Note: the PDK is modified. The flow below ran on ASAP7 with modified .lib files, in which the cells' delays, pin capacitances and power were randomly rescaled. The results are therefore not those of the original ASAP7. The other PDK files (.lef, .gds, wire RC) are unchanged.

--- src/rtl/univ_shift_ctrl.sv ---
// Command sequencer driving one univ_shift_reg: load, clear, logical shift and rotate by N.
// Define UNIV_SHIFT_ARITH_EN to make opcode 111 an arithmetic shift right (otherwise a NOP).
module univ_shift_ctrl #(
    parameter int unsigned C_NUM_BITS = 24,
    parameter int unsigned C_AMT_W    = 5
) (
    input  logic                  CK,
    input  logic                  RN,
    input  logic                  cmd_valid,
    output logic                  cmd_ready,
    input  logic [2:0]            cmd_op,
    input  logic [C_AMT_W-1:0]    cmd_amt,
    input  logic                  cmd_fill,
    input  logic [C_NUM_BITS-1:0] cmd_data,
    input  logic [C_NUM_BITS-1:0] sr_q,
    output logic                  sr_s0,
    output logic                  sr_s1,
    output logic                  sr_sli,
    output logic                  sr_sri,
    output logic [C_NUM_BITS-1:0] sr_d,
    output logic                  busy,
    output logic                  done
);

    localparam logic [2:0] OpNop   = 3'b000;
    localparam logic [2:0] OpLoad  = 3'b001;
    localparam logic [2:0] OpShl   = 3'b010;
    localparam logic [2:0] OpShr   = 3'b011;
    localparam logic [2:0] OpRol   = 3'b100;
    localparam logic [2:0] OpRor   = 3'b101;
    localparam logic [2:0] OpClear = 3'b110;
    localparam logic [2:0] OpExt   = 3'b111;

    localparam logic [C_AMT_W-1:0] AmtOne = C_AMT_W'(1);
    localparam int unsigned Msb = C_NUM_BITS - 1;

    typedef enum logic [1:0] {StIdle, StLoad, StShift, StDone} state_e;

    state_e                state_q, state_d;
    logic [2:0]            op_q, op_d;
    logic                  fill_q, fill_d;
    logic [C_NUM_BITS-1:0] data_q, data_d;
    logic [C_AMT_W-1:0]    cnt_q, cnt_d;
    logic                  cmd_is_shift;

    always_comb begin
        cmd_is_shift = 1'b0;
        case (cmd_op)
            OpShl, OpShr, OpRol, OpRor: cmd_is_shift = 1'b1;
`ifdef UNIV_SHIFT_ARITH_EN
            OpExt:                      cmd_is_shift = 1'b1;
`endif
            default:                    cmd_is_shift = 1'b0;
        endcase
    end

    always_ff @(posedge CK or negedge RN) begin
        if (!RN) begin
            state_q <= StIdle;
            op_q    <= OpNop;
            fill_q  <= 1'b0;
            data_q  <= '0;
            cnt_q   <= '0;
        end else begin
            state_q <= state_d;
            op_q    <= op_d;
            fill_q  <= fill_d;
            data_q  <= data_d;
            cnt_q   <= cnt_d;
        end
    end

    always_comb begin
        state_d   = state_q;
        op_d      = op_q;
        fill_d    = fill_q;
        data_d    = data_q;
        cnt_d     = cnt_q;
        cmd_ready = 1'b0;
        sr_s0     = 1'b0;
        sr_s1     = 1'b0;
        sr_sli    = 1'b0;
        sr_sri    = 1'b0;
        sr_d      = '0;
        done      = 1'b0;

        case (state_q)
            StIdle: begin
                cmd_ready = 1'b1;
                if (cmd_valid) begin
                    op_d   = cmd_op;
                    fill_d = cmd_fill;
                    data_d = cmd_data;
                    cnt_d  = cmd_amt;
                    if (cmd_op == OpLoad || cmd_op == OpClear) begin
                        state_d = StLoad;
                    end else if (cmd_is_shift && cmd_amt != '0) begin
                        state_d = StShift;
                    end else begin
                        state_d = StDone;
                    end
                end
            end
            StLoad: begin
                sr_s0   = 1'b1;
                sr_s1   = 1'b1;
                sr_d    = (op_q == OpLoad) ? data_q : '0;
                state_d = StDone;
            end
            StShift: begin
                cnt_d = cnt_q - AmtOne;
                if (cnt_q == AmtOne) begin
                    state_d = StDone;
                end
                // Rotate/sign feedback comes straight from the live register output.
                case (op_q)
                    OpShl: begin sr_s1 = 1'b1; sr_sli = fill_q;    end
                    OpRol: begin sr_s1 = 1'b1; sr_sli = sr_q[Msb]; end
                    OpShr: begin sr_s0 = 1'b1; sr_sri = fill_q;    end
                    OpRor: begin sr_s0 = 1'b1; sr_sri = sr_q[0];   end
`ifdef UNIV_SHIFT_ARITH_EN
                    OpExt: begin sr_s0 = 1'b1; sr_sri = sr_q[Msb]; end
`endif
                    default: ;
                endcase
            end
            StDone: begin
                done    = 1'b1;
                state_d = StIdle;
            end
            default: state_d = StIdle;
        endcase
    end

    assign busy = ~cmd_ready;

endmodule
--- config.mk ---
export PLATFORM = asap7
export DESIGN_NAME = univ_shift_ctrl
export DESIGN_NICKNAME = d
export VERILOG_FILES = /design/src/rtl/univ_shift_ctrl.sv
export SDC_FILE = /design/constraint.sdc
export NUM_CORES = 1
export LEC_CHECK = 0
export CAP_MARGIN = 20
export CORE_ASPECT_RATIO = 0.75
export CORE_MARGIN = 1
export CORE_UTILIZATION = 60
export CORNER = WC
export DETAILED_ROUTE_END_ITERATION = 6
export DONT_BUFFER_PORTS = 1
export PLACE_DENSITY_LB_ADDON = 0.08
export SLEW_MARGIN = 40
export SYNTH_ARGS = -nofsm -noshare
export SYNTH_HDL_FRONTEND = slang
export SYNTH_SLANG_ARGS = --single-unit
export TNS_END_PERCENT = 30
export WC_NLDM_LIB_FILES = /design/modified/asap7sc7p5t_AO_RVT_SS_nldm_211120.lib /design/modified/asap7sc7p5t_INVBUF_RVT_SS_nldm_220122.lib /design/modified/asap7sc7p5t_OA_RVT_SS_nldm_211120.lib /design/modified/asap7sc7p5t_SIMPLE_RVT_SS_nldm_211120.lib /design/modified/asap7sc7p5t_SEQ_RVT_SS_nldm_220123.lib
--- constraint.sdc ---
# times in ps, capacitances in fF
create_clock -name CK -period 840 [get_ports CK]
set_input_delay 168 -clock CK [delete_from_list [all_inputs] [get_ports CK]]
set_output_delay 168 -clock CK [all_outputs]
set_load 5 [all_outputs]
--- asap7_excerpts/config.mk ---
# Excerpt of asap7/config.mk
# A value set with ?= is a default, which the design's own settings replace.
export DONT_USE_CELLS          = *x1p*_ASAP7* *xp*_ASAP7*
export DONT_USE_CELLS          += SDF* ICG*
export IO_PLACER_H             ?= M4
export IO_PLACER_V             ?= M5
export PLACE_DENSITY ?= 0.60
export MIN_ROUTING_LAYER       ?= M2
export MIN_CLK_ROUTING_LAYER   ?= M4
export MAX_ROUTING_LAYER       ?= M7
--- asap7_excerpts/tech.lef ---
# Excerpt of asap7/lef/asap7_tech_1x_201209.lef
LAYER M1
  TYPE ROUTING ;
  DIRECTION VERTICAL ;
  PITCH 0.036 ;
  WIDTH 0.018 ;
END M1
LAYER M2
  TYPE ROUTING ;
  DIRECTION HORIZONTAL ;
  WIDTH 0.018 ;
  PITCH 0.045 0.036 ;
END M2
LAYER M3
  TYPE ROUTING ;
  DIRECTION VERTICAL ;
  PITCH 0.036 ;
  WIDTH 0.018 ;
END M3
LAYER M4
  TYPE ROUTING ;
  DIRECTION HORIZONTAL ;
  PITCH 0.048 ;
  WIDTH 0.024 ;
END M4
LAYER M5
  TYPE ROUTING ;
  DIRECTION VERTICAL ;
  PITCH 0.048 ;
  WIDTH 0.024 ;
END M5
LAYER M6
  TYPE ROUTING ;
  DIRECTION HORIZONTAL ;
  PITCH 0.064 ;
  WIDTH 0.032 ;
END M6
LAYER M7
  TYPE ROUTING ;
  DIRECTION VERTICAL ;
  PITCH 0.064 ;
  WIDTH 0.032 ;
  TYPE ROUTING ;
  DIRECTION VERTICAL ;
END M7
# Excerpt of asap7/lef/asap7sc7p5t_28_R_1x_220121a.lef
SITE asap7sc7p5t
  CLASS CORE ;
  SIZE 0.054 BY 0.270 ;
END asap7sc7p5t
--- asap7_excerpts/setRC.tcl ---
# Excerpt of asap7/setRC.tcl
# Resistance in kohm and capacitance in fF, per um of wire. Final timing uses extracted values instead.
set_layer_rc -layer M2 -resistance 4.62311E-02 -capacitance 1.84542E-01
set_layer_rc -layer M3 -resistance 3.63251E-02 -capacitance 1.53955E-01
set_layer_rc -layer M4 -resistance 2.03083E-02 -capacitance 1.89434E-01
set_layer_rc -layer M5 -resistance 1.93005E-02 -capacitance 1.71593E-01
set_layer_rc -layer M6 -resistance 1.18619E-02 -capacitance 1.76146E-01
set_layer_rc -layer M7 -resistance 1.25311E-02 -capacitance 1.47030E-01
set_wire_rc -signal -resistance 3.23151E-02 -capacitance 1.73323E-01
set_wire_rc -clock -resistance 5.13971E-02 -capacitance 1.44549E-01
--- asap7_excerpts/modified/cells.lib ---
/* modified .lib: these are not the original PDK's values */
/* An excerpt, not the whole library; the values are the modified ones that the flow read. It holds,
   for a selection of cell families, the type with the most instances after synthesis (run 1). Some
   cells of the worst setup path after layout (run 1) are included. Some of that path's arcs have
   their delay table, with only the index points near the path's slews and loads. The other tables
   are samples, cut to their first index points. All files have the units and conditions of the
   first. Other cells, attributes and tables are omitted. */
/* /design/modified/asap7sc7p5t_AO_RVT_SS_nldm_211120.lib (modified) */
library (asap7sc7p5t_AO_RVT_SS_nldm_211120) {
  delay_model : table_lookup;
  capacitive_load_unit (1,ff);
  leakage_power_unit : "1pW";
  time_unit : "1ps";
  voltage_unit : "1V";
  input_threshold_pct_fall : 50;
  input_threshold_pct_rise : 50;
  nom_voltage : 0.63;
  output_threshold_pct_fall : 50;
  output_threshold_pct_rise : 50;
  slew_lower_threshold_pct_fall : 10;
  slew_lower_threshold_pct_rise : 10;
  slew_upper_threshold_pct_fall : 90;
  slew_upper_threshold_pct_rise : 90;
  lu_table_template (delay_template_7x7_x1) {
    variable_1 : input_net_transition;
    variable_2 : total_output_net_capacitance;
  }
  power_lut_template (power_template_7x7_x1) {
    variable_1 : input_transition_time;
    variable_2 : total_output_net_capacitance;
  }
  cell (AO21x1_ASAP7_75t_R) {
    area : 0.08748;
    leakage_power () {
      value : 797.785;
    }
    pin (Y) {
      direction : output;
      function : "(A1 * A2) + (B)";
      timing () {
        related_pin : "A1";
        timing_sense : positive_unate;
        timing_type : combinational;
        cell_rise (delay_template_7x7_x1) {
          index_1 ("5, 10");
          index_2 ("0.72, 1.44, 2.88");
          values ( \
            "19.6243, 23.8002, 31.4939", \
            "20.6286, 24.807, 32.4995" \
          );
        }
      }
      internal_power () {
        related_pin : "B";
        when : "(!A1 * !A2)";
        rise_power (power_template_7x7_x1) {
          index_1 ("5, 10, 20");
          index_2 ("0.72, 1.44, 2.88");
          values ( \
            "0.0619255, 0.063957, 0.0655095", \
            "0.0601318, 0.0622418, 0.063941", \
            "0.0568337, 0.0587007, 0.0608147" \
          );
        }
      }
    }
    pin (A1) {
      direction : input;
      capacitance : 0.355009;
    }
    pin (A2) {
      direction : input;
      capacitance : 0.364494;
    }
    pin (B) {
      direction : input;
      capacitance : 0.365107;
    }
  }
}
/* /design/modified/asap7sc7p5t_INVBUF_RVT_SS_nldm_220122.lib (modified) */
library (asap7sc7p5t_INVBUF_RVT_SS_nldm_211120) {
  lu_table_template (delay_template_7x7_x1) {
    variable_1 : input_net_transition;
    variable_2 : total_output_net_capacitance;
  }
  cell (BUFx2_ASAP7_75t_R) {
    area : 0.0729;
    leakage_power () {
      value : 1584.16;
    }
    pin (Y) {
      direction : output;
      function : "A";
    }
    pin (A) {
      direction : input;
      capacitance : 0.511565;
    }
  }
  cell (BUFx3_ASAP7_75t_R) {
    area : 0.08748;
    pin (Y) {
      direction : output;
      function : "A";
      timing () {
        related_pin : "A";
        timing_sense : positive_unate;
        timing_type : combinational;
        cell_fall (delay_template_7x7_x1) {
          index_1 ("40, 80");
          index_2 ("11.52, 23.04, 46.08");
          values ( \
            "42.6172, 56.9203, 85.3016", \
            "51.2729, 65.6596, 93.7749" \
          );
        }
      }
    }
    pin (A) {
      direction : input;
      capacitance : 0.593584;
    }
  }
  cell (INVx1_ASAP7_75t_R) {
    area : 0.04374;
    leakage_power () {
      value : 700.086;
    }
    pin (Y) {
      direction : output;
      function : "!A";
    }
    pin (A) {
      direction : input;
      capacitance : 0.54404;
    }
  }
  cell (INVx4_ASAP7_75t_R) {
    area : 0.08748;
    pin (Y) {
      direction : output;
      function : "!A";
      timing () {
        related_pin : "A";
        timing_sense : negative_unate;
        timing_type : combinational;
        cell_fall (delay_template_7x7_x1) {
          index_1 ("80, 160");
          index_2 ("2.88, 5.76, 11.52");
          values ( \
            "27.3394, 36.8771, 51.2321", \
            "36.7684, 50.0184, 70.0593" \
          );
        }
      }
    }
    pin (A) {
      direction : input;
      capacitance : 2.04068;
    }
  }
}
/* /design/modified/asap7sc7p5t_OA_RVT_SS_nldm_211120.lib (modified) */
library (asap7sc7p5t_OA_RVT_SS_nldm_211120) {
  lu_table_template (delay_template_7x7_x1) {
    variable_1 : input_net_transition;
    variable_2 : total_output_net_capacitance;
  }
  cell (OA21x2_ASAP7_75t_R) {
    area : 0.10206;
    leakage_power () {
      value : 1447.49;
    }
    pin (Y) {
      direction : output;
      function : "(A1 * B) + (A2 * B)";
      timing () {
        related_pin : "A1";
        timing_sense : positive_unate;
        timing_type : combinational;
        cell_rise (delay_template_7x7_x1) {
          index_1 ("5, 10");
          index_2 ("1.44, 2.88, 5.76");
          values ( \
            "21.7421, 25.9196, 33.2112", \
            "22.8444, 27.0278, 34.3217" \
          );
        }
      }
    }
    pin (A1) {
      direction : input;
      capacitance : 0.364234;
    }
    pin (A2) {
      direction : input;
      capacitance : 0.385476;
    }
    pin (B) {
      direction : input;
      capacitance : 0.377442;
    }
  }
}
/* /design/modified/asap7sc7p5t_SIMPLE_RVT_SS_nldm_211120.lib (modified) */
library (asap7sc7p5t_SIMPLE_RVT_SS_nldm_211120) {
  lu_table_template (delay_template_7x7_x1) {
    variable_1 : input_net_transition;
    variable_2 : total_output_net_capacitance;
  }
  power_lut_template (power_template_7x7_x1) {
    variable_1 : input_transition_time;
    variable_2 : total_output_net_capacitance;
  }
  cell (AND3x1_ASAP7_75t_R) {
    area : 0.08748;
    leakage_power () {
      value : 1341.94;
    }
    pin (Y) {
      direction : output;
      function : "(A * B * C)";
      timing () {
        related_pin : "A";
        timing_sense : positive_unate;
        timing_type : combinational;
        cell_rise (delay_template_7x7_x1) {
          index_1 ("5, 10");
          index_2 ("0.72, 1.44");
          values ( \
            "36.2466, 42.8403", \
            "37.6148, 44.1697" \
          );
        }
      }
    }
    pin (A) {
      direction : input;
      capacitance : 0.466368;
    }
    pin (B) {
      direction : input;
      capacitance : 0.434463;
    }
    pin (C) {
      direction : input;
      capacitance : 0.433792;
    }
  }
  cell (NAND2x1_ASAP7_75t_R) {
    area : 0.08748;
    leakage_power () {
      value : 866.915;
    }
    pin (Y) {
      direction : output;
      function : "(!A) + (!B)";
      timing () {
        related_pin : "A";
        timing_sense : negative_unate;
        timing_type : combinational;
        cell_rise (delay_template_7x7_x1) {
          index_1 ("5, 10");
          index_2 ("0.72, 1.44");
          values ( \
            "12.077, 15.9064", \
            "13.4035, 17.2658" \
          );
        }
      }
    }
    pin (A) {
      direction : input;
      capacitance : 0.647429;
    }
    pin (B) {
      direction : input;
      capacitance : 0.647111;
    }
  }
  cell (NOR2x1_ASAP7_75t_R) {
    area : 0.08748;
    leakage_power () {
      value : 1027.92;
    }
    pin (Y) {
      direction : output;
      function : "(!A * !B)";
      timing () {
        related_pin : "B";
        timing_sense : negative_unate;
        timing_type : combinational;
        cell_rise (delay_template_7x7_x1) {
          index_1 ("40, 80, 160, 320");
          index_2 ("1.44, 2.88, 5.76");
          values ( \
            "32.2343, 44.3524, 66.3792", \
            "40.5511, 56.9544, 81.9886", \
            "50.7894, 72.6491, 105.879", \
            "61.8062, 91.1353, 134.779" \
          );
        }
      }
      internal_power () {
        related_pin : "B";
        rise_power (power_template_7x7_x1) {
          index_1 ("5, 10, 20");
          index_2 ("0.72, 1.44");
          values ( \
            "0.137879, 0.139885", \
            "0.134182, 0.136589", \
            "0.1312, 0.133158" \
          );
        }
      }
    }
    pin (A) {
      direction : input;
      capacitance : 0.761566;
    }
    pin (B) {
      direction : input;
      capacitance : 0.77408;
    }
  }
  cell (OR3x1_ASAP7_75t_R) {
    area : 0.08748;
    leakage_power () {
      value : 1093.58;
    }
    pin (Y) {
      direction : output;
      function : "(A) + (B) + (C)";
    }
    pin (A) {
      direction : input;
      capacitance : 0.406392;
    }
    pin (B) {
      direction : input;
      capacitance : 0.378068;
    }
    pin (C) {
      direction : input;
      capacitance : 0.378454;
    }
  }
  cell (OR5x1_ASAP7_75t_R) {
    area : 0.11664;
    pin (Y) {
      direction : output;
      function : "(A) + (B) + (C) + (D) + (E)";
      timing () {
        related_pin : "B";
        timing_sense : positive_unate;
        timing_type : combinational;
        cell_fall (delay_template_7x7_x1) {
          index_1 ("20, 40, 80");
          index_2 ("2.88, 5.76, 11.52");
          values ( \
            "59.8761, 72.7288, 94.6693", \
            "62.4779, 75.3125, 97.2799", \
            "68.1733, 80.9783, 102.956" \
          );
        }
      }
    }
    pin (A) {
      direction : input;
      capacitance : 0.357463;
    }
    pin (B) {
      direction : input;
      capacitance : 0.321707;
    }
    pin (C) {
      direction : input;
      capacitance : 0.320564;
    }
    pin (D) {
      direction : input;
      capacitance : 0.321511;
    }
    pin (E) {
      direction : input;
      capacitance : 0.349036;
    }
  }
  cell (TIEHIx1_ASAP7_75t_R) {
    area : 0.04374;
    leakage_power () {
      value : 0.970527;
    }
    pin (H) {
      direction : output;
      function : "1";
    }
  }
  cell (XOR2x2_ASAP7_75t_R) {
    area : 0.16038;
    leakage_power () {
      value : 1579.93;
    }
    pin (Y) {
      direction : output;
      function : "(A * !B) + (!A * B)";
      timing () {
        related_pin : "A";
        timing_sense : positive_unate;
        timing_type : combinational;
        when : "!B";
        cell_rise (delay_template_7x7_x1) {
          index_1 ("5, 10");
          index_2 ("1.44, 2.88, 5.76");
          values ( \
            "20.4099, 24.1823, 30.6822", \
            "21.3098, 25.0742, 31.5695" \
          );
        }
      }
    }
    pin (A) {
      direction : input;
      capacitance : 0.677804;
    }
    pin (B) {
      direction : input;
      capacitance : 0.720925;
    }
  }
}
/* /design/modified/asap7sc7p5t_SEQ_RVT_SS_nldm_220123.lib (modified) */
library (asap7sc7p5t_SEQ_RVT_SS_nldm_220123) {
  lu_table_template (delay_template_7x7) {
    variable_1 : input_net_transition;
    variable_2 : total_output_net_capacitance;
  }
  power_lut_template (passive_power_template_7x1) {
    variable_1 : input_transition_time;
  }
  cell (DFFASRHQNx1_ASAP7_75t_R) {
    area : 0.37908;
    leakage_power () {
      value : 2082.28;
    }
    pin (QN) {
      direction : output;
      function : "IQN";
      timing () {
        related_pin : "CLK";
        timing_sense : non_unate;
        timing_type : rising_edge;
        cell_rise (delay_template_7x7) {
          index_1 ("20, 40");
          index_2 ("5.76, 11.52, 23.04");
          values ( \
            "122.421, 160.437, 233.202", \
            "129.209, 167.286, 240.135" \
          );
        }
      }
    }
    pin (CLK) {
      direction : input;
      capacitance : 0.364545;
      internal_power () {
        when : "(!D * !RESETN * !SETN * !QN)";
        rise_power (passive_power_template_7x1) {
          index_1 ("5, 10, 20");
          values ( \
            "0.197409, 0.195947, 0.193632" \
          );
        }
      }
    }
    pin (D) {
      direction : input;
      capacitance : 0.443361;
    }
    pin (RESETN) {
      direction : input;
      capacitance : 0.591381;
    }
    pin (SETN) {
      direction : input;
      capacitance : 0.862184;
    }
    ff (IQN,IQNN) {
      clear : "!SETN";
      clocked_on : "CLK";
      next_state : "!D";
      preset : "!RESETN";
    }
  }
}
# results with the modified .lib
# == Word level (Yosys, flattened, before mapping) ==
# Index checks and enable logic that the tools add are counted.
# op_classes
addsub,1
eq_ne,17
muxes,20
n_bitwise,1
n_reduce_logical,11
# ops
op,n
2-to-1 mux 24 bit,2
equality test 3 bit (second input constant),5
equality test 3 x 2 -> 1 bit (second input constant),4
one-hot mux 5 bit (2 select lines),1
2-to-1 mux 1 bit,8
one-hot mux 1 bit (2 select lines),4
one-hot mux 2 bit (4 select lines),1
equality test 3 x 1 -> 1 bit (second input constant),2
2-to-1 mux 2 bit,3
AND reduction 2 bit,3
equality test 5 x 1 -> 1 bit (second input constant),1
2-to-1 mux 5 bit,1
nonzero test 5 bit,1
subtractor 5 x 1 -> 5 bit (second input constant),1
equality test 2 bit (second input constant),2
inequality test 2 bit (second input constant),2
OR reduction 2 bit,2
OR reduction 4 bit,1
equality test 2 x 1 -> 1 bit (second input constant),1
zero test 2 bit,1
nonzero test 2 bit,1
logical AND 1 bit,1
logical OR 1 bit,1
NOT 1 bit,1
# totals
register_bits,35
input_bits,60
output_inout_bits,31
elab_cells,55

# == Depth between registers and ports, before layout ==
# Gate-level depths: netlist (run 1).
# depth
word_depth,8
mapped_depth,6
depth_no_buf,5

# == Least setup slack after synthesis (run 1) ==
# Ideal clock, no wire load.
# synth_path
path_type,flip-flop to output port
startpoint,register state_q[1]
endpoint,output port sr_d[0]
arrival_time_ps,279.5
required_time_ps,672.0
slack_ps,392.5
path_stages_with_launch,7
n_path_buf,3
cell_sequence,DFFASRHQNx1 > BUFx12f > INVx4 > OR5x1 > BUFx6f > BUFx12f > NOR2x2
# synth_via
elab_chain_len,2
# synth_lines
item,line,text
from (decl),39,"state_e state_q, state_d;"
from (signal assigned),59,state_q <= StIdle;
from (signal assigned),65,state_q <= state_d;
equality test 2 x 1 -> 1 bit,87,case (state_q)
2-to-1 mux 24 bit,87,
to (decl),20,"output logic [C_NUM_BITS-1:0] sr_d,"
# Every way passes these cells.

# == Worst setup path after layout (run 1) ==
# layout_path
startpoint,register state_q[1]
endpoint,output port sr_d[15]
# Same word-level chain as after synthesis.

# == Cells and area after synthesis (run 1), for the excerpt's cell types ==
# synth_cell_usage
lib_cell,n,area_um2
AO21x1,37,3.237
DFFASRHQNx1,35,13.268
NOR2x1,33,2.887
BUFx2,25,1.822
BUFx3,14,1.225
INVx1,13,0.569
OA21x2,7,0.714
AND3x1,7,0.612
NAND2x1,5,0.437
OR3x1,3,0.262
OR5x1,2,0.233
XOR2x2,1,0.160
INVx4,1,0.087
TIEHIx1,1,0.044
types not in the excerpt (14),47,6.721
total,231,32.280

# == Slew, load and delay along the final worst setup path (run 1) ==
# Loads are pin plus wire capacitance. Wire resistance can move a delay away from a plain table lookup.
# layout_path_start
path_type,flip-flop to output port
launch_clk_at_ps,53.4
# layout_path_arcs
lib_cell,arc,edge_in_out,wire_delay_in_ps,input_transition_ps,load_fF,cell_delay_ps,t_out_ps
DFFASRHQNx1,CLK to QN,rise to rise,0.0,32.1,9.58,150.7,204.1
INVx4,A to Y,rise to fall,2.2,157.0,2.84,36.2,242.5
OR5x1,B to Y,fall to fall,0.2,42.7,7.86,82.8,325.5
BUFx3,A to Y,fall to fall,0.6,73.8,31.04,66.1,392.2
NOR2x1,B to Y,fall to rise,15.1,104.2,5.26,84.2,491.4
# layout_path_end
arrival_time_ps,492.0
required_time_ps,672.0
slack_ps,180.0

# results with the modified .lib
==> reports/results.md, run 1 <==
| Quantity | This run |
|:---|:---|
| Clock transition at the register clock pins on the worst setup and hold paths after CTS | 32 ps |
| Ordered list of cells on the worst path | INVx4, OR5x1, BUFx3, NOR2x1 |
| Total length of routed wires | 522 microns |
| Core outline area | 52.3 sq um |
| Final Setup Violations | 0 |
| Cell variety after synth | 28 |
| Cells after Synth | 231 |
| Number of pins exceeding their max-slew limit in the final report | 0 |
| Classification of the worst setup path | reg2out |
| Total global routing track utilization | 7.57% |
| Die Outline Area | 87.4 sq um |
| Via density per instance | 6.68 |
| Post-synthesis sequential area ratio | 41.1% |
| Routed wire length per instance | 1.90 microns |
| Setup TNS | 0 ps |
| Number of buffers created by CTS | 5 |
| Main area contributors after synthesis | DFFASRHQNx1 41%, AO21x1 10%, NOR2x2 9.0% |
| Post-CTS Setup Inserts | 0 |
| Post-synth top cells | 37 x AO21x1, 35 x DFFASRHQNx1, 33 x NOR2x1 |
| Post-route non-filler standard cell count | 275 |
| Final Hold Viols | 0 |
| Transition at the pin with the smallest max-transition slack | 166 ps |
| Buffer type at the clock tree root | BUFx2 |
| Count of buffers from port buffering | 0 |
| DIE WIDTH | 10.5 microns |
| Final worst clock skew | 4.20 ps |
| Endpoint arrival time on the critical path | 492 ps |
| Worst relative slew slack | 48.1% |
| Setup repair after global routing missed its margin | no |
| Cell type with the highest aggregate area in the netlist | DFFASRHQNx1 |
| Largest net degree at the start of global routing | 58 |
| Number of warnings reported in the yosys synthesis log | 1 |
| Synthesized area per cell | 0.140 sq um |
| Path category of the worst min-delay check | in2async |
| Clock buffer depth | 2 |
| Final weighted congestion in routability-driven placement | 0.500 |
| Final hold slack | 76.7 ps |
| Result of the run | complete, no violations |
| Count of standard-cell rows | 23 |
| Most used flip-flop cell after synthesis | DFFASRHQNx1 |
| Cell type group with the largest total delay on the critical path | simple AND/OR/NAND/NOR gates |
| Initial cell density of the core | 61.7% |
| Power per cell area | 5540 nW/um^2 |
| Post-synthesis async set-or-reset flop share | 100% |
| Wire length of the first global-routing pass | 831 microns |
| Iteration count of the initial detailed-routing pass | 2 |
| Critical path endpoint category | output pin |
| Antenna fix cells | 0 |
| FF+latch count, synth | 35 |
| Number of buffer and inverter instances along the worst setup path | 2 |
| Final Util | 60.4% |
| Post-synth top area share | 41.1% |
| Clock tree from TritonCTS | built |
| Maximum Capacitance Violations | 0 |
| Largest fanout on the critical path | 20 |
| Violation count after the first detailed-routing iteration | 53 |
| Remaining antenna violation count after routing | 0 |
| Placed wire-length estimate after detailed placement | 385 microns |
| Number of cells in the design after placement | 265 |
| Post-CTS Resized | 0 |
| Final cycle utilization of the critical path | 78.6% |
| Grt total ovfl | 0 |
| H-tree levels | 2 |
| Peak VDD IR | 2200 uV |
| Fmax | 1520 MHz |
| Min cycle time layout | 660 ps |
| Worst slack, placed | 252 ps |
| Cell with the largest stage delay on the worst path | DFFASRHQNx1 |
| Total via count after detailed routing | 1,838 |
| Nature of the critical path startpoint | flip-flop |
| Post-Synthesis Cell Area | 32.3 sq um |
| Synth-to-layout area growth | -2.17% |
| Setup slack after layout | 180 ps |
| Share of cells above drive strength 1 | 23.6% |
| Leakage Power | 196 nW |
| DR DRC count | 0 |
| Vias in the first global route | 1,770 |
| Post-CTS Hold Fix Bufs | 0 |
| Most frequent cell after synthesis | AO21x1 |
| Sink Count | 35 |
| Maximum cell stage delay along the critical path | 151 ps |
| Height of the die | 8.35 microns |
| Data required time at the worst endpoint | 672 ps |
| Top Ports | 91 |
| Net count reported at finish | 288 |
| Clock latency of the later-clocked register in the worst-skew pair | 53 ps |
flip-flops by register name, summed over array words and instances, names as in the netlist:
name and cells:
cnt_q 5, data_q 24, fill_q 1, op_q 3, state_q 2
worst reg2reg max path, stage delays in order (launching register included):
cell         delay [ps]
DFFASRHQNx1         155
AND3x4              107
BUFx10               42
BUFx10               35
NOR2x1               24
AO21x1               21
per-layer routing:
| layer | routed length, microns | up-vias | GRT usage, % |
|---|---|---|---|
| M1 | - | 671 | - |
| M2 | 200 | 982 | 16.4 |
| M3 | 215 | 141 | 13.1 |
| M4 | 61 | 44 | 3.87 |
| M5 | 43 | 0 | 4.39 |
| M6 | 0 | 0 | 0 |
| M7 | 0 | - | 0 |
final cells by class:
| cell class | count | area, sq um |
|---|---|---|
| Clock buffer | 8 | 0.656 |
| Fill cell | 284 | 20.7 |
| Inverter | 16 | 0.802 |
| Multi-Input combinational cell | 132 | 13.5 |
| Sequential cell | 35 | 13.3 |
| Tap cell | 46 | 1.34 |
| Tie cell | 35 | 1.53 |
| Timing Repair Buffer | 3 | 0.496 |
placed cells by master, fill, tap and decap left out, drive strengths merged, types with 2 or more instances in the layout:
cell type	instances
AND2	3
AO21	37
OA211	4
BUF	11
OR2	2
INV	16
DFFASRHQN	35
NOR2	53
OR3	3
OA21	7
NAND2	6
AND4	3
AND3	8
OR5	2
TIEHI	35
final timing paths:
check	startpoint	slack [ps]	cells past startpoint	to
worst min register to register	cnt_q[1]	90	1	cnt_q[1]
worst min-delay path	RN	77	0	data_q[12]
max in group asynchronous	RN	741	0	data_q[15]
worst max register to register	state_q[0]	427	5	op_q[0]
worst max-delay path	state_q[1]	180	4	sr_d[15]
min in group CK	cnt_q[1]	90	1	cnt_q[1]
kinds of logic (layout without fill, tap and decap cells):
kind of cell	after synthesis	count (layout)	share of synthesized area (%)
AND/OR/NAND/NOR	80	80	26.3
buffers and inverters	63	27	17.0
AO/OA/AOI/OAI	51	51	15.0
flip-flops	35	35	41.1
other	1	35	0.136
XOR/XNOR	1	1	0.497
power breakdown:
group | switching [mW] | internal, mW | total, mW
registers | 0.0214 | 0.0624 | 0.0839
clock network | 0.0106 | 0.00727 | 0.0179
logic | 0.0356 | 0.0373 | 0.0731
total | 0.0677 | 0.107 | 0.175
stage by stage:
stage,power [mW],cell area [sq um]
floorplan,0.179,33.8
global placement,0.153,30.5
detailed placement,0.155,30.5
CTS,0.174,31.2
global route,0.182,31.6
finish,0.175,31.6
Note: power is estimated with default switching activity, not from simulation.
==> inputs of run 2 (changes only) <==
Clock period 840 ps to 625 ps, I/O delays scaled along.
# results with the modified .lib
==> run 2 against run 1 <==
Power increased by 34%. Sequential cell count unchanged. Clock skew increased by 0.60 ps. First-iteration DRC count decreased by 49%. Clock power increased by 36%. Hold slack got worse by 45 ps. Largest cell class unchanged. Largest power group unchanged. Highest routed layer unchanged.
==> reports/results.md, run 2 (synthesis results as in run 1) <==
| Quantity | This run | Change |
|:---|:---|:---|
| Setup TNS | 0 ps | unchanged |
| Clock tree from TritonCTS | built | unchanged |
| Fmax | 1870 MHz |  |
| Sink Count | 35 | unchanged |
| Final weighted congestion in routability-driven placement | 0.509 | was 0.500 |
| Number of flip-flops in the largest register | 24 | unchanged |
| Total length of routed wires | 528 microns | was 522 microns |
| Count of cells along the worst register-to-register path | 4 | was 5 |
| Placed wire-length estimate after detailed placement | 395 microns | was 385 microns |
| Clock latency of the later-clocked register in the worst-skew pair | 54 ps | was 53 ps |
| Vias in the first global route | 1,772 | was 1,770 |
| Post-CTS Resized | 0 | unchanged |
| Path category of the worst min-delay check | in2async | unchanged |
| Cell with the largest stage delay on the worst path | DFFASRHQNx1 | unchanged |
| Data required time at the worst endpoint | 500 ps | was 672 ps |
| Via density per instance | 6.73 | was 6.68 |
| Remaining antenna violation count after routing | 0 | unchanged |
| Result of the run | complete, no violations | unchanged |
| End of the worst register-to-register path | cnt_q[4] | was op_q[0] |
| Height of the die | 8.35 microns | unchanged |
| H-tree levels | 2 | unchanged |
| Antenna fix cells | 0 | unchanged |
| Post-CTS Hold Fix Bufs | 0 | unchanged |
| Net count reported at finish | 289 | was 288 |
| Register ranked first by flip-flop count | data_q | unchanged |
| Final cycle utilization of the critical path | 85.4% |  |
| Wire length of the first global-routing pass | 835 microns | was 831 microns |
| Nature of the critical path startpoint | flip-flop | unchanged |
| Launching point of the worst reg2reg path | state_q[1] | was state_q[0] |
| Total global routing track utilization | 7.58% | was 7.57% |
| Violation count after the first detailed-routing iteration | 27 | was 53 |
| Classification of the worst setup path | reg2out | unchanged |
| Routed wire length per instance | 1.91 microns | was 1.90 microns |
| DIE WIDTH | 10.5 microns | unchanged |
| Initial cell density of the core | 61.7% | unchanged |
| Power per cell area | 7450 nW/um^2 | was 5540 nW/um^2 |
| Count of buffers from port buffering | 0 | unchanged |
| Clock transition at the register clock pins on the worst setup and hold paths after CTS | 33 ps | was 32 ps |
| Total via count after detailed routing | 1,858 | was 1,838 |
| Leakage Power | 185 nW | was 196 nW |
| Number of pins exceeding their max-slew limit in the final report | 0 | unchanged |
| Number of buffers created by CTS | 5 | unchanged |
| Final Setup Violations | 0 | unchanged |
| Leading cell types in the layout, fill and taps excluded | 37 x AO21x1, 35 x DFFASRHQNx1, 35 x TIEHIx1 | unchanged |
| Endpoint arrival time on the critical path | 409 ps | was 492 ps |
| Top Ports | 91 | unchanged |
| Number of fillers in the final layout | 291 | was 284 |
| Slack of the worst reg-to-reg path | 247 ps | was 427 ps |
| Share of cells above drive strength 1 | 23.9% | was 23.6% |
| Setup slack after layout | 91.4 ps | was 180 ps |
| Final Hold Viols | 0 | unchanged |
| Largest net degree at the start of global routing | 58 | unchanged |
| Count of standard-cell rows | 23 | unchanged |
| Critical path endpoint category | output pin | unchanged |
| Buffer type at the clock tree root | BUFx2 | unchanged |
| Peak VDD IR | 2880 uV | was 2200 uV |
| Worst relative slew slack | 41.1% | was 48.1% |
| Maximum Capacitance Violations | 0 | unchanged |
| Maximum cell stage delay along the critical path | 105 ps | was 151 ps |
| Most frequent standard cell in the layout excluding fill and tap cells | AO21x1 | unchanged |
| Largest fanout on the critical path | 13 | was 20 |
| Min cycle time layout | 534 ps |  |
| Ordered list of cells on the worst path | INVx1, OR5x1, BUFx3, NOR2x1 | was INVx4, OR5x1, BUFx3, NOR2x1 |
| Worst slack, placed | 153 ps | was 252 ps |
| Grt total ovfl | 0 | unchanged |
| Cell type group with the largest total delay on the critical path | simple AND/OR/NAND/NOR gates | unchanged |
| Core outline area | 52.3 sq um | unchanged |
| Transition at the pin with the smallest max-transition slack | 189 ps | was 166 ps |
| Number of buffer and inverter instances along the worst setup path | 2 | unchanged |
| Setup repair after global routing missed its margin | no | unchanged |
| Iteration count of the initial detailed-routing pass | 2 | unchanged |
| Largest regs | data_q: 24 flops, cnt_q: 5 flops, op_q: 3 flops | unchanged |
| Die Outline Area | 87.4 sq um | unchanged |
| Final worst clock skew | 4.81 ps | was 4.20 ps |
| Clock buffer depth | 2 | unchanged |
| DR DRC count | 0 | unchanged |
| Synth-to-layout area growth | -2.75% | was -2.17% |
| Post-CTS Setup Inserts | 0 | unchanged |
-- run 2: worst reg2reg max path: stages (launching register included) --
cell         delay [ps]
DFFASRHQNx1         103
BUFx2                47
AND3x4              116
AO32x1               64
AO21x1               20
-- run 2: where the power goes --
part           switching [mW]  internal [mW]  leakage [nW]  total [mW]
sequential             0.0250         0.0838          43.1       0.109
combinational          0.0516         0.0489           134       0.101
clock                  0.0146        0.00977          7.92      0.0243
-- run 2: worst max-delay path by stage --
| stage | start | end | cells after the start |
|---|---|---|---|
| after floorplan | state_q[1] | sr_d[0] | 6 |
| after global placement | op_q[1] | sr_d[16] | 4 |
| after detailed placement | op_q[1] | sr_d[16] | 4 |
| after CTS | op_q[1] | sr_d[16] | 4 |
| after global routing | op_q[1] | sr_d[3] | 4 |
| final | op_q[1] | sr_d[3] | 4 |
-- run 2: through the flow --
stage          instances  total power [mW]  util, %  area, sq um  hold slack (ps)
2_1_floorplan        265             0.240        -         33.8             78.9
3_3_place_gp         268             0.207     58.8         30.7             88.1
3_5_place_dp         268             0.210     58.8         30.7             89.1
4_1_cts              276             0.234     60.0         31.4             30.0
5_1_grt              276             0.244     60.0         31.4             26.5
6_report             276             0.234     60.0         31.4             32.1
-- run 2: layer usage --
metal  wire length (microns)  up-vias  part of all wire [%]  GRT usage (%)
M2                       194      983                    37           17.1
M1                         -      673                     -              -
M6                         0        0                     0              0
M4                        65       44                    12           3.64
M7                         0        -                     0              0
M3                       231      158                    44           13.2
M5                        36        0                   6.8           3.74
-- run 2: final cells by class --
cell class | instances | area (sq um) | area share, %
multi-input cells | 132 | 13.5 | 43.0
tie cells | 35 | 1.53 | 4.88
well taps | 46 | 1.34 | 4.27
clock buffers | 8 | 0.656 | 2.09
flip-flops and latches | 35 | 13.3 | 42.3
inverters | 16 | 0.802 | 2.55
repair buffers | 4 | 0.306 | 0.975
==> inputs of run 3 (changes only) <==
Settings changed: CORE_UTILIZATION 60 to 55.
# results with the modified .lib
==> run 3 against run 2 <==
Sequential cell count unchanged. Register-to-register slack improved by 28 ps. First-iteration DRC count increased by 52%. Fmax down 1.5%. Clock skew shrank 0.56 ps. Power grew 2.4%. Sequential power about the same. Non-clock buffer count increased by 1. Largest cell class unchanged. Largest power group unchanged.
==> reports/results.md, run 3 (synthesis results as in run 1) <==
| Quantity | This run | Change |
|:---|:---|:---|
| Number of fillers in the final layout | 310 | was 291 |
| Final worst clock skew | 4.24 ps | was 4.81 ps |
| Post-CTS Hold Fix Bufs | 0 | unchanged |
| Total area of multi-input combinational cells | 13.5 sq um | unchanged |
| Total via count after detailed routing | 1,870 | was 1,858 |
| Register ranked first by flip-flop count | data_q | unchanged |
| Setup TNS | 0 ps | unchanged |
| Largest regs | data_q: 24 flops, cnt_q: 5 flops, op_q: 3 flops | unchanged |
| Synth-to-layout area growth | -0.767% | was -2.75% |
| Maximum cell stage delay along the critical path | 110 ps | was 105 ps |
| Slack of the worst reg-to-reg path | 275 ps | was 247 ps |
| Endpoint arrival time on the critical path | 416 ps | was 409 ps |
| Worst relative slew slack | 46.5% | was 41.1% |
| Via density per instance | 6.70 | was 6.73 |
| Ordered list of cells on the worst path | INVx1, OR5x1, BUFx3, NOR2x1 | unchanged |
| Post-CTS Resized | 0 | unchanged |
| Routed wire length per instance | 1.94 microns | was 1.91 microns |
| Cell with the largest stage delay on the worst path | DFFASRHQNx1 | unchanged |
| Min cycle time layout | 541 ps | was 534 ps |
| Final Setup Violations | 0 | unchanged |
| Clock latency of the later-clocked register in the worst-skew pair | 53 ps | was 54 ps |
| Placement Cell Area | 30.7 sq um | about the same |
| Share of cells above drive strength 1 | 24.2% | was 23.9% |
| Critical path endpoint category | output pin | unchanged |
| Vias in the first global route | 1,739 | was 1,772 |
| Core outline area | 57.0 sq um | was 52.3 sq um |
| Count of standard-cell rows | 24 | was 23 |
| H-tree levels | 2 | unchanged |
| Clock transition at the register clock pins on the worst setup and hold paths after CTS | 33 ps | about the same |
| Peak VDD IR | 1360 uV | was 2880 uV |
| Total global routing track utilization | 7.07% | was 7.58% |
| Height of the die | 8.64 microns | was 8.35 microns |
| Largest fanout on the critical path | 24 | was 13 |
| Die Outline Area | 93.7 sq um | was 87.4 sq um |
| Violation count after the first detailed-routing iteration | 41 | was 27 |
| Leading cell types in the layout, fill and taps excluded | 37 x AO21x1, 35 x DFFASRHQNx1, 35 x TIEHIx1 | unchanged |
| Clock tree from TritonCTS | built | unchanged |
| Final weighted congestion in routability-driven placement | 0.558 | was 0.509 |
| Data required time at the worst endpoint | 500 ps | about the same |
| Leakage Power | 205 nW | was 185 nW |
| Final design instance area without fill | 32.0 sq um | was 31.4 sq um |
| Setup repair after global routing missed its margin | no | unchanged |
| Sink Count | 35 | unchanged |
| Top Ports | 91 | unchanged |
| Sequential cell area | 13.3 sq um | unchanged |
| Path category of the worst min-delay check | in2async | unchanged |
| Most frequent standard cell in the layout excluding fill and tap cells | AO21x1 | unchanged |
| Classification of the worst setup path | reg2out | unchanged |
| Post-CTS Setup Inserts | 0 | unchanged |
| Remaining antenna violation count after routing | 0 | unchanged |
| Grt total ovfl | 0 | unchanged |
| Nature of the critical path startpoint | flip-flop | unchanged |
| Clock buffer depth | 2 | unchanged |
| DR DRC count | 0 | unchanged |
| Count of buffers from port buffering | 0 | unchanged |
| Total length of routed wires | 540 microns | was 528 microns |
| Final cycle utilization of the critical path | 86.6% | was 85.4% |
| DIE WIDTH | 10.8 microns | was 10.5 microns |
| Number of flip-flops in the largest register | 24 | unchanged |
| Number of buffers created by CTS | 5 | unchanged |
| Final Hold Viols | 0 | unchanged |
| Buffer type at the clock tree root | BUFx2 | unchanged |
| Placed wire-length estimate after detailed placement | 399 microns | was 395 microns |
| Iteration count of the initial detailed-routing pass | 3 | was 2 |
| Power per cell area | 7470 nW/um^2 | was 7450 nW/um^2 |
| Transition at the pin with the smallest max-transition slack | 171 ps | was 189 ps |
| Initial cell density of the core | 56.6% | was 61.7% |
| Maximum Capacitance Violations | 0 | unchanged |
| Wire length of the first global-routing pass | 860 microns | was 835 microns |
| Largest net degree at the start of global routing | 58 | unchanged |
| Net count reported at finish | 290 | was 289 |
| Antenna fix cells | 0 | unchanged |
| Fmax | 1850 MHz | was 1870 MHz |
| Result of the run | complete, no violations | unchanged |
| Number of pins exceeding their max-slew limit in the final report | 0 | unchanged |
[run 3: cell types whose count changed in the layout (fill, tap and decap cells not counted), sizes merged]
cell  before  now
BUF       12   13
[run 3: final timing paths]
| path | cells past startpoint | to | start |
|---|---|---|---|
| max in group asynchronous | 0 | data_q[20] | RN |
| max | 4 | sr_d[3] | op_q[1] |
| max reg2reg | 6 | data_q[8] | state_q[1] |
| min in group CK | 1 | data_q[2] | cmd_data[2] |
| min reg2reg | 1 | cnt_q[1] | cnt_q[1] |
| min | 0 | state_q[1] | RN |
[run 3: area by class of cell]
type | count | share of cell area, %
Clock buffer | 8 | 2.46
Inverter | 16 | 2.50
Multi-Input combinational cell | 132 | 42.1
Sequential cell | 35 | 41.4
Tap cell | 48 | 4.37
Tie cell | 35 | 4.78
Timing Repair Buffer | 5 | 2.37
[run 3: report_power, final]
group / switching (mW) / leakage [nW] / internal (mW)
clock: 0.0146 / 10.3 / 0.0130
sequential: 0.0250 / 43.1 / 0.0839
combinational: 0.0518 / 151 / 0.0510
total: 0.0913 / 205 / 0.148
[run 3: critical path, delay by kind of cell (launching register included)]
kind          cells  cell delay (ps)
buf+inv           2               97
flops             1              110
simple gates      2              131
[run 3: metrics by stage]
step           total power [mW]  hold slack, ps  instances  util (%)  setup WS [ps]
2_1_floorplan             0.240            78.9        265         -            221
3_3_place_gp              0.206            87.4        269      53.9            161
3_5_place_dp              0.209            89.6        269      53.9            159
4_1_cts                   0.237            30.8        277      55.2           91.9
5_1_grt                   0.249            27.5        279      56.2           69.2
6_report                  0.239            33.9        279      56.2           83.5
[run 3: routing by layer]
layer  GRT usage, %  up-vias  wire length [microns]
M4             3.71       43                     60
M6                0        0                      0
M3             12.4      144                    243
M7                0        -                      0
M5             3.07        0                     37
M1                -      675                      -
M2             15.8     1008                    199
